File: src/rtl/booth_mul_seq_if.sv
// ----------------------------------------------------------------------------
// booth_mul_seq_if
// Request/result bundle between the datapath controller and the sequential
// Booth multiplier.
//
// Handshake: the controller raises start together with the operands; the
// multiplier accepts them on the first rising clk edge where start=1 and
// busy=0. From the cycle after acceptance, busy is high until the product is
// written. done then rises with hi/lo valid, and stays high until the next
// accepted start. start while busy=1 is ignored. Operands are only sampled
// on the accepting edge.
//
// Signals:
//   start         controller -> multiplier  request
//   multiplicand  controller -> multiplier  operand M (WIDTH bits)
//   multiplier    controller -> multiplier  operand Q (WIDTH bits)
//   uns           controller -> multiplier  unsigned select
//                                           (only with BOOTH_MUL_UNSIGNED_EN)
//   busy          multiplier -> controller  multiply in progress
//   done          multiplier -> controller  hi/lo hold a valid product
//   hi, lo        multiplier -> controller  product upper/lower words
// ----------------------------------------------------------------------------
interface booth_mul_seq_if #(
  parameter int WIDTH = 32
);
  logic             start;
  logic [WIDTH-1:0] multiplicand;
  logic [WIDTH-1:0] multiplier;
`ifdef BOOTH_MUL_UNSIGNED_EN
  logic             uns;
`endif
  logic             busy;
  logic             done;
  logic [WIDTH-1:0] hi;
  logic [WIDTH-1:0] lo;

`ifdef BOOTH_MUL_UNSIGNED_EN
  modport master (
    output start, multiplicand, multiplier, uns,
    input  busy, done, hi, lo
  );
  modport slave (
    input  start, multiplicand, multiplier, uns,
    output busy, done, hi, lo
  );
`else
  modport master (
    output start, multiplicand, multiplier,
    input  busy, done, hi, lo
  );
  modport slave (
    input  start, multiplicand, multiplier,
    output busy, done, hi, lo
  );
`endif
endinterface

File: src/rtl/booth_mul_seq.sv
// ----------------------------------------------------------------------------
// booth_mul_seq
// Sequential radix-2 Booth signed multiplier, one Booth step per clock.
// The 2*WIDTH-bit product is returned as hi/lo words for the HI/LO pair.
//
// Ports:
//   clk        system clock, rising edge
//   clr        asynchronous active-low reset
//   bus        booth_mul_seq_if.slave: start/multiplicand/multiplier in,
//              busy/done/hi/lo out (see the interface for the handshake)
//   dbg_state  current FSM state (0 IDLE, 1 RUN, 2 DONE)
//
// Optional feature (macro BOOTH_MUL_UNSIGNED_EN): adds bus.uns. With uns=1
// both operands are zero-extended to WIDTH+1 bits and WIDTH+1 steps run;
// hi/lo carry the low 2*WIDTH bits of the unsigned product. Without the
// macro the block is signed only, latency WIDTH.
//
// Latency: start accepted at edge N -> done=1 and hi/lo valid after edge
// N+WIDTH (N+WIDTH+1 for unsigned). busy is high for exactly that many
// cycles. All outputs are registered.
// ----------------------------------------------------------------------------
module booth_mul_seq #(
  parameter int WIDTH = 32
) (
  input  logic           clk,
  input  logic           clr,
  booth_mul_seq_if.slave bus,
  output logic [1:0]     dbg_state
);

  localparam logic [1:0] ST_IDLE = 2'd0;
  localparam logic [1:0] ST_RUN  = 2'd1;
  localparam logic [1:0] ST_DONE = 2'd2;

  // Unsigned operation needs one extra multiplier bit (the zero sign bit)
  // and one extra Booth step.
`ifdef BOOTH_MUL_UNSIGNED_EN
  localparam int QW = WIDTH + 1;
`else
  localparam int QW = WIDTH;
`endif
  localparam int CW = $clog2(WIDTH + 2);

  logic [1:0]       state;
  logic [WIDTH:0]   acc;     // A, one bit wider than M so -2^(W-1) works
  logic [WIDTH:0]   mcand;   // M, extended to WIDTH+1 bits
  logic [QW-1:0]    q;
  logic             q_1;
  logic [CW-1:0]    count;
  logic             busy_r;
  logic             done_r;
  logic [WIDTH-1:0] hi_r;
  logic [WIDTH-1:0] lo_r;
`ifdef BOOTH_MUL_UNSIGNED_EN
  logic             uns_r;
`endif

  // One Booth step: conditional add/subtract, then arithmetic shift right
  // of {A,Q,q_1}.
  logic [WIDTH:0]   sum;
  logic [WIDTH:0]   acc_n;
  logic [QW-1:0]    q_n;
  logic             q1_n;

  always_comb begin
    sum = acc;
    case ({q[0], q_1})
      2'b01:   sum = acc + mcand;
      2'b10:   sum = acc - mcand;
      default: sum = acc;
    endcase
    acc_n = {sum[WIDTH], sum[WIDTH:1]};
    q_n   = {sum[0], q[QW-1:1]};
    q1_n  = q[0];
  end

  // Product location after the final step. On the signed path the product
  // is {A, top WIDTH bits of Q}: with the wide Q register the unused sign
  // bit loaded at start has shifted down to Q[0]. On the unsigned path the
  // full {A,Q} is the product, so the low word is Q[WIDTH-1:0] and the high
  // word picks up Q[WIDTH].
  logic [WIDTH-1:0] hi_n;
  logic [WIDTH-1:0] lo_n;

  always_comb begin
    hi_n = acc_n[WIDTH-1:0];
    lo_n = q_n[QW-1 -: WIDTH];
`ifdef BOOTH_MUL_UNSIGNED_EN
    if (uns_r) begin
      hi_n = {acc_n[WIDTH-2:0], q_n[WIDTH]};
      lo_n = q_n[WIDTH-1:0];
    end
`endif
  end

  always_ff @(posedge clk or negedge clr) begin
    if (!clr) begin
      state  <= ST_IDLE;
      acc    <= '0;
      mcand  <= '0;
      q      <= '0;
      q_1    <= 1'b0;
      count  <= '0;
      busy_r <= 1'b0;
      done_r <= 1'b0;
      hi_r   <= '0;
      lo_r   <= '0;
`ifdef BOOTH_MUL_UNSIGNED_EN
      uns_r  <= 1'b0;
`endif
    end else begin
      case (state)
        ST_IDLE, ST_DONE: begin
          if (bus.start) begin
            acc    <= '0;
            q_1    <= 1'b0;
            done_r <= 1'b0;
            busy_r <= 1'b1;
            state  <= ST_RUN;
`ifdef BOOTH_MUL_UNSIGNED_EN
            uns_r  <= bus.uns;
            if (bus.uns) begin
              mcand <= {1'b0, bus.multiplicand};
              q     <= {1'b0, bus.multiplier};
              count <= CW'(WIDTH + 1);
            end else begin
              mcand <= {bus.multiplicand[WIDTH-1], bus.multiplicand};
              q     <= {bus.multiplier[WIDTH-1], bus.multiplier};
              count <= CW'(WIDTH);
            end
`else
            mcand  <= {bus.multiplicand[WIDTH-1], bus.multiplicand};
            q      <= bus.multiplier;
            count  <= CW'(WIDTH);
`endif
          end
        end
        ST_RUN: begin
          acc   <= acc_n;
          q     <= q_n;
          q_1   <= q1_n;
          count <= count - CW'(1);
          // This edge performs the last step; publish its result directly.
          if (count == CW'(1)) begin
            state  <= ST_DONE;
            busy_r <= 1'b0;
            done_r <= 1'b1;
            hi_r   <= hi_n;
            lo_r   <= lo_n;
          end
        end
        default: state <= ST_IDLE;
      endcase
    end
  end

  assign bus.busy  = busy_r;
  assign bus.done  = done_r;
  assign bus.hi    = hi_r;
  assign bus.lo    = lo_r;
  assign dbg_state = state;

endmodule

File: src/flat_wrapper.sv
// flat-port wrapper written by rule: the top's interface ports become plain ports
module booth_mul_seq_flat 
#(
  parameter int WIDTH = 32
)
  (clk, clr, dbg_state, bus_start, bus_multiplicand, bus_multiplier, bus_busy, bus_done, bus_hi, bus_lo);
  booth_mul_seq_if #(.WIDTH(WIDTH)) bus_i ();
  input  logic clk;
  input  logic clr;
  output logic [1:0] dbg_state;
  input wire logic [$bits(bus_i.start)-1:0] bus_start;
  input wire logic [$bits(bus_i.multiplicand)-1:0] bus_multiplicand;
  input wire logic [$bits(bus_i.multiplier)-1:0] bus_multiplier;
  output wire logic [$bits(bus_i.busy)-1:0] bus_busy;
  output wire logic [$bits(bus_i.done)-1:0] bus_done;
  output wire logic [$bits(bus_i.hi)-1:0] bus_hi;
  output wire logic [$bits(bus_i.lo)-1:0] bus_lo;
  assign bus_i.start = bus_start;
  assign bus_i.multiplicand = bus_multiplicand;
  assign bus_i.multiplier = bus_multiplier;
  assign bus_busy = bus_i.busy;
  assign bus_done = bus_i.done;
  assign bus_hi = bus_i.hi;
  assign bus_lo = bus_i.lo;
  booth_mul_seq #(.WIDTH(WIDTH)) u_core (.clk(clk), .clr(clr), .bus(bus_i), .dbg_state(dbg_state));
endmodule
File: config.mk
export PLATFORM = asap7
export DESIGN_NAME = booth_mul_seq_flat
export DESIGN_NICKNAME = d
export VERILOG_FILES = /design/src/rtl/booth_mul_seq_if.sv /design/src/rtl/booth_mul_seq.sv /design/src/flat_wrapper.sv
export SDC_FILE = /design/constraint.sdc
export NUM_CORES = 1
export LEC_CHECK = 0
export ABC_AREA = 1
export BUFFER_PORTS_ARGS = -buffer_cell BUFx2_ASAP7_75t_R
export CORE_AREA = 1 1 23.6 32.7
export CORNER = BC
export DETAILED_ROUTE_END_ITERATION = 6
export DIE_AREA = 0 0 24.6 33.7
export SYNTH_ARGS = -nofsm -noshare
export SYNTH_HDL_FRONTEND = slang
export SYNTH_SLANG_ARGS = --single-unit
File: constraint.sdc
# times in ps, capacitances in fF
create_clock -name clk -period 340 [get_ports clk]
set_input_delay 34 -clock clk [delete_from_list [all_inputs] [get_ports clk]]
set_output_delay 34 -clock clk [all_outputs]
set_load 1 [all_outputs]
==> impl_summary.txt, run 1 <==
----------------------------------------------------
[Synth]
  Count of yosys warnings during synthesis ... 1
  Largest area contributor in the synthesized netlist ... DFFASRHQNx1_ASAP7_75t_R
  Most common cell in the netlist ... INVx1_ASAP7_75t_R
  Gate count after technology mapping ... 1472
  Number of register bits inferred by synthesis ... 171
  Mapped cell area ... 183 µm²
  Syn_area_per_cell ... 0.124 µm²
  Synth cell types ... 32
  Share of synthesized registers carrying an async set or reset ... 100%
  Top cells by instance count after synthesis ... INVx1_ASAP7_75t_R (257), NAND2x1_ASAP7_75t_R (176), NOR2x1_ASAP7_75t_R (174), DFFASRHQNx1_ASAP7_75t_R (171), AO21x1_ASAP7_75t_R (144)
  Most frequently used flop master after synthesis ... DFFASRHQNx1_ASAP7_75t_R
  Share of the synthesized area in the top cell type ... 35.4%
  Sequential share of the synthesized area ... 35.4%
  Dominant cells by area after synthesis ... DFFASRHQNx1_ASAP7_75t_R (35%), NAND2x1_ASAP7_75t_R (8.4%), NOR2x1_ASAP7_75t_R (8.3%)

[Critical path]
  Startpoint Class ... register
  Data arrival at the endpoint of the critical path ... 395 ps
  Critical path endpoint category ... register
  Required time reported for the critical path endpoint ... 386 ps
  Path type of the worst setup path ... register to register
  Slowest cell on crit path ... DFFASRHQNx1_ASAP7_75t_R
  Longest individual stage delay on the worst path ... 50 ps
  Worst path top cell family by delay ... simple AND/OR/NAND/NOR gates
  Worst Path Max Fanout ... 8
  Critical path cell sequence ... BUFx3 > NOR2x2 > BUFx6f > AOI21x1 > AOI21x1 > NAND2x1 > NAND2x1 > AOI21x1 > NOR2x1 > BUFx3 > NAND2x1 > NOR2x1 > NAND3x1 > NOR2x1 > NOR2x1 > NAND3x1 > NAND2x1 > AOI21x1 > OAI21x1
  Buffering stage count on the worst path with inverters included ... 3

[STA]
  RSZ-0062 raised after global routing ... yes
  Final count of hold timing violations ... 0
  Final total negative setup slack ... -119 ps
  Tightest slew margin relative to the limit ... 42.9%
  Endpoints failing setup ... 29
  Transition time at the pin with the least slew margin ... 183 ps
  Final worst path period need ... 348 ps
  Max-slew violation count ... 0
  Worst setup skew after layout ... 9.62 ps
  Part of the cycle the worst path needs ... 102%
  Max Clock Freq ... 2870 MHz
  Setup slack of the critical path after layout ... -8.45 ps
  Worst hold-check slack ... 3.08 ps

[Global route]
  Largest net degree at the start of global routing ... 49
  First-pass GRT wire length ... 7330 µm
  Total congestion overflow after global routing ... 0
  Total global-route track usage ... 6.98%
  Vias in the first global route ... 14.1k

[Routing]
  1st-iter DRT viols ... 267
  Final routed DRC violation total ... 0
  Overall routed net length ... 4670 µm
  Final routed wire length divided by cell count ... 2.06 µm
  Antenna viol nets, final ... 0
  Via density per instance ... 6.35
  Number of iterations in the first detailed-routing pass ... 4
  Routed via count ... 14.4k

[Outcome]
  Violations in the final reports ... setup timing
  Result of the run ... finished, violations left

[Placement]
  Area after DPL ... 215 µm²
  Port Buffer Count ... 134
  Total instance count after detailed placement ... 2084
  Final GP Congestion ... 0.578
  Dpl hpwl ... 3710 µm

[Clocking]
  TritonCTS clock tree ... built
  Number of clock buffers inserted by TritonCTS ... 17
  H-tree depth reported by CTS ... 4
  CTS root buf ... BUFx8_ASAP7_75t_R
  Clock sinks ... 171
  Clock latency on the worst-skew pair ... 67 ps
  Bufs on Longest Clock Path ... 2
  Clock slew seen by the registers of the worst setup and hold paths ... 12 ps

[Floorplanning]
  Floorplan die height ... 33.7 µm
  Total core area ... 713 µm²
  Number of top-level design ports ... 135
  Effective utilization at floorplan ... 25.7%
  Row cnt ... 117
  Die area ... 829 µm²
  Chip width ... 24.6 µm

[Hold path]
  Type of the tightest min-delay check ... primary input to register

[Final layout]
  Final #Nets ... 2092
  Layout Area Growth over Synthesis ... 30.1%
  Antenna diode count ... 0
  Final instance area ... 238 µm²
  Ratio of cells with drive above 1 in the final layout ... 29.8%
  Non-Filler Instances ... 2271

[Flow run]
  # Max-Cap Violations ... 0

----------------------------------------------------
worst paths after layout:
| path | start | endpoint | slack, ps | depth (start not counted) |
|---|---|---|---|---|
| min in group asynchronous | clr | u_core.bus.hi[27] | 11 | 4 |
| worst min register to register | u_core.acc[16] | u_core.acc[16] | 44 | 1 |
| worst max-delay path | u_core.q[0] | u_core.acc[31] | -8 | 19 |
| max in group asynchronous | clr | u_core.mcand[11] | 278 | 4 |
| worst min-delay path | bus_multiplicand[4] | u_core.mcand[4] | 3 | 4 |
| worst max register to register | u_core.q[0] | u_core.acc[31] | -8 | 19 |
through the flow:
| stage | setup slack, ps | utilization [%] |
|---|---|---|
| after CTS | -10.6 | 33.1 |
| after floorplan | -14.9 | - |
| after global placement | -4.62 | 30.2 |
| final | -8.45 | 33.4 |
| after global routing | -21.5 | 33.4 |
| after detailed placement | -6.84 | 30.2 |
placed cells by master, fill, tap and decap left out, drive strengths merged:
cell / instances
AND2: 15
OAI21: 92
CKINVDC: 11
AO21: 144
NAND3: 26
AO31: 1
NAND2: 183
AOI21: 109
AND5: 1
OR2: 2
NOR3: 15
AND3: 71
NOR2: 181
DFFASRHQN: 171
FA: 1
BUF: 448
AO32: 36
MAJ: 2
TIEHI: 171
OAI22: 18
XOR2: 35
OA21: 25
INV: 263
XNOR2: 16
what timing repair did:
item | 4_1_cts | 5_1_grt
setup endpoints to repair | 31 | 43
hold endpoints to repair | 93 | 1
resized for setup | 19 | 11
gates cloned | 0 | 0
setup buffers | 20 | 18
pin swaps | 32 | 36
hold buffers | 116 | 1
cell families after synthesis:
kind of cell | Yosys count | synth area share [%]
XOR/XNOR | 51 | 4.51
buffers and inverters | 327 | 9.10
AO/OA/AOI/OAI | 425 | 24.9
flip-flops | 171 | 35.4
AND/OR/NAND/NOR | 494 | 25.8
other | 1 | 0.0239
adder cells (fa/ha/maj) | 3 | 0.255
flip-flops by register name (all words and copies together), names as in the netlist:
name and cells:
u_core.mcand 32, u_core.bus.lo 32, u_core.dbg_state 2, u_core.bus.hi 32
u_core.acc 32, u_core.q 32, u_core.q_1 1, u_core.bus.done 1
u_core.bus.busy 1, u_core.count 6
per-layer routing:
metal  vias to the layer above  global-route usage (%)  wire length (µm)
M1                        5653                       -                 -
M2                        8103                    13.8              1590
M3                         603                    16.2              2640
M4                          64                    2.05               342
M5                           0                    1.56                98
M6                           0                       0                 0
M7                           -                       0                 0
area by class of cell:
| type | instances | area, µm² |
|---|---|---|
| sequential | 171 | 64.8 |
| fill | 3356 | 475 |
| clock inverter | 15 | 4.18 |
| tie | 171 | 7.48 |
| multi-input combinational | 973 | 103 |
| inverter | 259 | 11.5 |
| clock buffer | 17 | 5.31 |
| tap | 234 | 6.82 |
| timing repair buffer | 431 | 34.7 |
tightest hold or removal path: stages:
cell	delay [ps]
BUFx2_ASAP7_75t_R	10
BUFx2_ASAP7_75t_R	13
AND3x1_ASAP7_75t_R	12
AO21x1_ASAP7_75t_R	12
Power of run 1 is not shown: default switching activity piles up to over one toggle a cycle in this logic, so the estimate is an artifact.
==> inputs of run 2 (changes only) <==
- CORE_AREA: 1 1 23.6 32.7 -> 1 1 15.3 21.2
- DIE_AREA: 0 0 24.6 33.7 -> 0 0 16.3 22.2
- PLACE_DENSITY: default -> 0.87
- clock period: 340 -> 430 ps (I/O delays scaled with it)
==> run 2 against run 1 <==
The flow now finishes without violations. Critical path depth shrank 2. Die area fell by 56%. Global-route usage grew 7.7 points. Register-to-register slack improved by 31 ps. Fmax down 14%. First-iteration DRC count stayed put. Final cell count down 12%. Sequential cell count unchanged. Worst setup slack improved by 31 ps. Non-clock buffer count shrank 196. Largest cell class unchanged.
==> impl_summary.txt, run 2 (same netlist as run 1, synthesis figures left out) <==
----------------------------------------------------
[Outcome]
  Result of the run ... finished clean

[Routing]
  Final routed wire length divided by cell count ... 2.15 µm
  Overall routed net length ... 4280 µm
  M3 wire length ... 2500 µm
  Number of iterations in the first detailed-routing pass ... 4
  Final routed DRC violation total ... 0
  M2 WL ... 1130 µm
  M4 wire length ... 508 µm
  Via density per instance ... 7.10
  Antenna viol nets, final ... 0
  Routed via count ... 14.1k
  1st-iter DRT viols ... 267

[Floorplanning]
  Die area ... 362 µm²
  Floorplan die height ... 22.2 µm
  Effective utilization at floorplan ... 64.3%
  Total core area ... 285 µm²
  Chip width ... 16.3 µm
  Row cnt ... 74
  Number of top-level design ports ... 135

[Final layout]
  Layout Area Growth over Synthesis ... 16.8%
  Most common cell after layout, fill and taps aside ... INVx1_ASAP7_75t_R
  Ratio of cells with drive above 1 in the final layout ... 20.4%
  Final #Nets ... 1896
  Fill cells ... 1342
  Most used cells in the layout excluding fill and tap cells ... INVx1_ASAP7_75t_R (257), BUFx2_ASAP7_75t_R (216), NAND2x1_ASAP7_75t_R (176)
  Antenna diode count ... 0

[Clocking]
  Number of clock buffers inserted by TritonCTS ... 17
  Post-cts gate resize count ... 0
  TritonCTS clock tree ... built
  Bufs on Longest Clock Path ... 2
  Clock latency on the worst-skew pair ... 70 ps
  H-tree depth reported by CTS ... 4
  Clock slew seen by the registers of the worst setup and hold paths ... 15 ps
  CTS root buf ... BUFx4_ASAP7_75t_R
  Clock sinks ... 171

[Global route]
  Vias in the first global route ... 13.5k
  Largest net degree at the start of global routing ... 61
  Total congestion overflow after global routing ... 0
  Total global-route track usage ... 14.7%
  First-pass GRT wire length ... 6770 µm

[STA]
  Final worst path period need ... 407 ps
  Final count of hold timing violations ... 0
  Worst setup skew after layout ... 9.32 ps
  Endpoints failing setup ... 0
  Max Clock Freq ... 2450 MHz
  Part of the cycle the worst path needs ... 94.7%
  Transition time at the pin with the least slew margin ... 202 ps
  Tightest slew margin relative to the limit ... 36.9%
  Max-slew violation count ... 0
  Final total negative setup slack ... 0 ps
  RSZ-0062 raised after global routing ... no

[Critical path]
  Data arrival at the endpoint of the critical path ... 457 ps
  Worst Path Max Fanout ... 8
  Critical path cell sequence ... NAND2x1 > NOR2x2 > NAND2x2 > OAI21x1 > NAND2x2 > NAND2x1 > AOI21x1 > NOR2x2 > NAND2x1 > NOR2x1 > NAND2x1 > AOI21x1 > OAI21x1 > NAND2x1 > XOR2x2 > AOI21x1 > AOI21x1
  Critical path endpoint category ... register
  Required time reported for the critical path endpoint ... 480 ps
  Slowest cell on crit path ... DFFASRHQNx1_ASAP7_75t_R
  Longest individual stage delay on the worst path ... 55 ps
  Crit path top cell by count ... NAND2x1_ASAP7_75t_R
  Startpoint Class ... register
  Path type of the worst setup path ... register to register

[Placement]
  Port Buffer Count ... 134
  Final GP Congestion ... 0.648
  Dpl hpwl ... 3240 µm

[Hold path]
  Type of the tightest min-delay check ... primary input to register

[Power]
  Worst IR drop on VDD ... 8250 µV
  Power density normalized to cell area ... 27700 mW/mm²
  Total design power ... 5.93 mW
  Static leakage ... 109 nW

[Flow run]
  # Max-Cap Violations ... 0

----------------------------------------------------
-- run 2: power breakdown --
group | switching [mW] | internal [mW] | total (mW)
combinational | 2.46 | 1.65 | 4.10
sequential | 0.263 | 1.01 | 1.28
clock | 0.274 | 0.277 | 0.551
-- run 2: worst max-delay path: cells and delay by family, from the launching register on --
family / cells / cell delay (ps)
AND/OR/NAND/NOR: 10 / 203
AO/OA/AOI/OAI: 6 / 99
XOR/XNOR: 1 / 25
flip-flops: 1 / 55
-- run 2: layer usage --
| metal | part of all wire [%] | vias up | global-route usage (%) |
|---|---|---|---|
| M2 | 26 | 7578 | 27.4 |
| M7 | 0 | - | 0 |
| M4 | 12 | 135 | 3.55 |
| M3 | 58 | 1154 | 35.6 |
| M6 | 0 | 0 | 0 |
| M1 | - | 5261 | - |
| M5 | 3.5 | 0 | 4.31 |
-- run 2: what timing repair did --
item	in CTS	in global routing
setup buffers	0	0
hold buffers	80	2
hold endpoints to repair	76	3
-- run 2: area by class of cell --
type                       count  area, µm²  share of cell area [%]
multi-input combinational    973        102                    47.5
sequential                   171       64.8                    30.3
timing repair buffer         235       17.6                    8.23
inverter                     259       11.4                    5.32
tie                          171       7.48                    3.50
tap                          148       4.32                    2.02
clock buffer                  20       3.85                    1.80
clock inverter                12       2.83                    1.32
-- run 2: path summary, 6_finish.rpt --
kind | start | end | slack [ps] | cells past startpoint
max in group asynchronous | clr | u_core.mcand[31] | 289 | 4
worst min register to register | u_core.acc[16] | u_core.acc[16] | 45 | 1
min in group asynchronous | clr | u_core.bus.lo[11] | 7 | 3
worst max-delay path | u_core.mcand[2] | u_core.bus.hi[25] | 23 | 17
worst max register to register | u_core.mcand[2] | u_core.bus.hi[25] | 23 | 17
worst min-delay path | bus_multiplier[0] | u_core.q[0] | 0.6 | 3
-- run 2: metrics by stage --
stage / util, % / hold WS, ps / worst slack [ps] / cell area (µm²) / std cells
CTS: 75.0 / 0.0345 / 25.9 / 214 / 1987
global placement: 70.6 / 42.4 / 37.2 / 201 / 1875
finish: 75.1 / 0.615 / 22.6 / 214 / 1989
global route: 75.1 / 0.0407 / 10.1 / 214 / 1989
detailed placement: 70.6 / 42.8 / 28.9 / 201 / 1875
floorplan: - / 26.1 / 74.6 / 191 / 1642
(Power assumes the default switching activity.)
==> inputs of run 3 (changes only) <==
--- a/config.mk
+++ b/config.mk
@@ -13,4 +13,5 @@
 export DIE_AREA = 0 0 16.3 22.2
 export PLACE_DENSITY = 0.87
+export RECOVER_POWER = 25
 export SYNTH_ARGS = -nofsm -noshare
 export SYNTH_HDL_FRONTEND = slang
==> constraint.sdc (replaced) <==
# times in ps, capacitances in fF
create_clock -name clk -period 430 [get_ports clk]
set_input_delay 43 -clock clk [delete_from_list [all_inputs] [get_ports clk]]
set_output_delay 43 -clock clk [all_outputs]
set_load 10 [all_outputs]
==> run 3 against run 2 <==
Combinational power rose by 7.8%. First-iteration DRC count grew 22%. Sequential share of layout area down 0.14 points. Highest routed layer unchanged. Utilization grew 0.34 points.
==> impl_summary.txt, run 3 (same netlist as run 1, synthesis figures left out) <==
----------------------------------------------------
[Outcome]
  Result of the run ... finished clean

[Routing]
  Final routed wire length divided by cell count ... 2.19 µm
  Final routed DRC violation total ... 0
  Overall routed net length ... 4370 µm
  Via density per instance ... 7.13
  M4 wire length ... 543 µm
  1st-iter DRT viols ... 327
  M2 WL ... 1110 µm
  Number of iterations in the first detailed-routing pass ... 4
  Routed via count ... 14.3k
  M3 wire length ... 2550 µm
  Antenna viol nets, final ... 0
  Highest signal layer in the routed design ... M5

[STA]
  Transition time at the pin with the least slew margin ... 251 ps
  Endpoints failing setup ... 0
  Setup slack of the critical path after layout ... 16.6 ps
  Tightest slew margin relative to the limit ... 21.4%
  Part of the cycle the worst path needs ... 96.1%
  Max-slew violation count ... 0
  Worst setup skew after layout ... 4.75 ps
  Final total negative setup slack ... 0 ps
  Max Clock Freq ... 2420 MHz
  Final worst path period need ... 413 ps
  Final count of hold timing violations ... 0
  RSZ-0062 raised after global routing ... no

[Final layout]
  Fill cells ... 1313
  Ratio of cells with drive above 1 in the final layout ... 20.8%
  Most common cell after layout, fill and taps aside ... INVx1_ASAP7_75t_R
  Combined flip-flop and latch cell area ... 64.8 µm²
  Antenna diode count ... 0
  Final #Nets ... 1905
  Layout Area Growth over Synthesis ... 17.3%
  Most used cells in the layout excluding fill and tap cells ... INVx1_ASAP7_75t_R (257), BUFx2_ASAP7_75t_R (225), NAND2x1_ASAP7_75t_R (176)
  Multi-input combinational cell area ... 102 µm²

[Clocking]
  Clock latency on the worst-skew pair ... 67 ps
  Number of clock buffers inserted by TritonCTS ... 17
  Post-CTS Repair Setup Buffers ... 0
  Clock sinks ... 171
  Clock slew seen by the registers of the worst setup and hold paths ... 15 ps
  CTS root buf ... BUFx4_ASAP7_75t_R
  Bufs on Longest Clock Path ... 2
  H-tree depth reported by CTS ... 4
  TritonCTS clock tree ... built

[Placement]
  Port Buffer Count ... 134
  Final GP Congestion ... 0.650
  Dpl hpwl ... 3250 µm
  Placement Setup Slack ... 28.0 ps

[Global route]
  Total congestion overflow after global routing ... 0
  Largest net degree at the start of global routing ... 61
  Vias in the first global route ... 13.6k
  Total global-route track usage ... 14.8%
  First-pass GRT wire length ... 6770 µm

[Hold path]
  Type of the tightest min-delay check ... primary input to register

[Floorplanning]
  Floorplan die height ... 22.2 µm
  Row cnt ... 74
  Die area ... 362 µm²
  Effective utilization at floorplan ... 64.3%
  Chip width ... 16.3 µm
  Number of top-level design ports ... 135
  Total core area ... 285 µm²

[Critical path]
  Critical path cell sequence ... INVx1 > NOR2x1 > AOI21x1 > NOR2x2 > AO21x1 > AOI21x1 > NOR2x2 > NAND2x2 > NOR2x2 > NAND2x1 > AOI21x1 > NOR2x2 > XNOR2x1 > AOI21x1 > NAND2x1 > OA21x2
  Slowest cell on crit path ... DFFASRHQNx1_ASAP7_75t_R
  Path type of the worst setup path ... register to register
  Worst path top cell family by delay ... simple AND/OR/NAND/NOR gates
  Worst Path Max Fanout ... 11
  Data arrival at the endpoint of the critical path ... 463 ps
  Required time reported for the critical path endpoint ... 480 ps
  Critical path endpoint category ... register
  Startpoint Class ... register
  Buffering stage count on the worst path with inverters included ... 1
  Longest individual stage delay on the worst path ... 55 ps

[Power]
  Power density normalized to cell area ... 29100 mW/mm²
  Total design power ... 6.26 mW
  Static leakage ... 110 nW
  Worst IR drop on VDD ... 8480 µV

[Flow run]
  # Max-Cap Violations ... 0

----------------------------------------------------
run 3: cell count changes in the layout (fill, tap and decap cells not counted):
cell,before,now
INVx5_ASAP7_75t_R,3,2
BUFx8_ASAP7_75t_R,1,3
INVx3_ASAP7_75t_R,2,1
CKINVDCx6p67_ASAP7_75t_R,4,3
BUFx6f_ASAP7_75t_R,3,2
BUFx2_ASAP7_75t_R,216,225
CKINVDCx5p33_ASAP7_75t_R,1,3
run 3: power by group:
part           total [mW]  internal (mW)  switching (mW)
clock               0.563          0.292           0.271
sequential           1.28           1.01           0.266
combinational        4.42           1.65            2.76
run 3: per-layer routing:
| layer | vias to the layer above | global-route usage, % |
|---|---|---|
| M4 | 153 | 3.78 |
| M5 | 0 | 4.67 |
| M3 | 1239 | 35.7 |
| M2 | 7582 | 27.1 |
| M7 | - | 0 |
| M1 | 5280 | - |
| M6 | 0 | 0 |
run 3: stage by stage:
| stage | hold WS (ps) | instance area, µm² | util [%] | instances |
|---|---|---|---|---|
| after floorplan | 26.1 | 191 | - | 1642 |
| after global placement | 42.4 | 201 | 70.7 | 1876 |
| after detailed placement | 42.9 | 201 | 70.7 | 1876 |
| after CTS | 0.0390 | 214 | 75.0 | 1982 |
| after global routing | 4.10 | 215 | 75.4 | 1998 |
| final | 7.02 | 215 | 75.4 | 1998 |
run 3: what timing repair did:
action                    in CTS  in global routing
hold endpoints to repair      70                 19
resized for setup              0                  0
hold buffers                  74                 16
run 3: final cells by class:
cell class	instances	area share, %
tie	171	3.48
multi-input combinational	973	47.3
clock buffer	21	1.92
sequential	171	30.2
clock inverter	11	1.37
timing repair buffer	244	8.46
tap	148	2.01
inverter	259	5.29
run 3: path summary, 6_finish.rpt:
check / start / end / slack (ps) / cells after the start
setup / recovery: u_core.q_1 / u_core.bus.hi[20] / 17 / 16
hold / removal: bus_multiplier[31] / u_core.q[31] / 7 / 3
setup reg to reg: u_core.q_1 / u_core.bus.hi[20] / 17 / 16
hold reg to reg: u_core.acc[16] / u_core.acc[16] / 43 / 1
max in group asynchronous: clr / u_core.acc[20] / 253 / 4
min in group asynchronous: clr / u_core.bus.lo[9] / 22 / 3
run 3: tightest hold or removal path, stage by stage:
cell,delay [ps]
BUFx2_ASAP7_75t_R,11
AO32x1_ASAP7_75t_R,18
AO21x1_ASAP7_75t_R,13
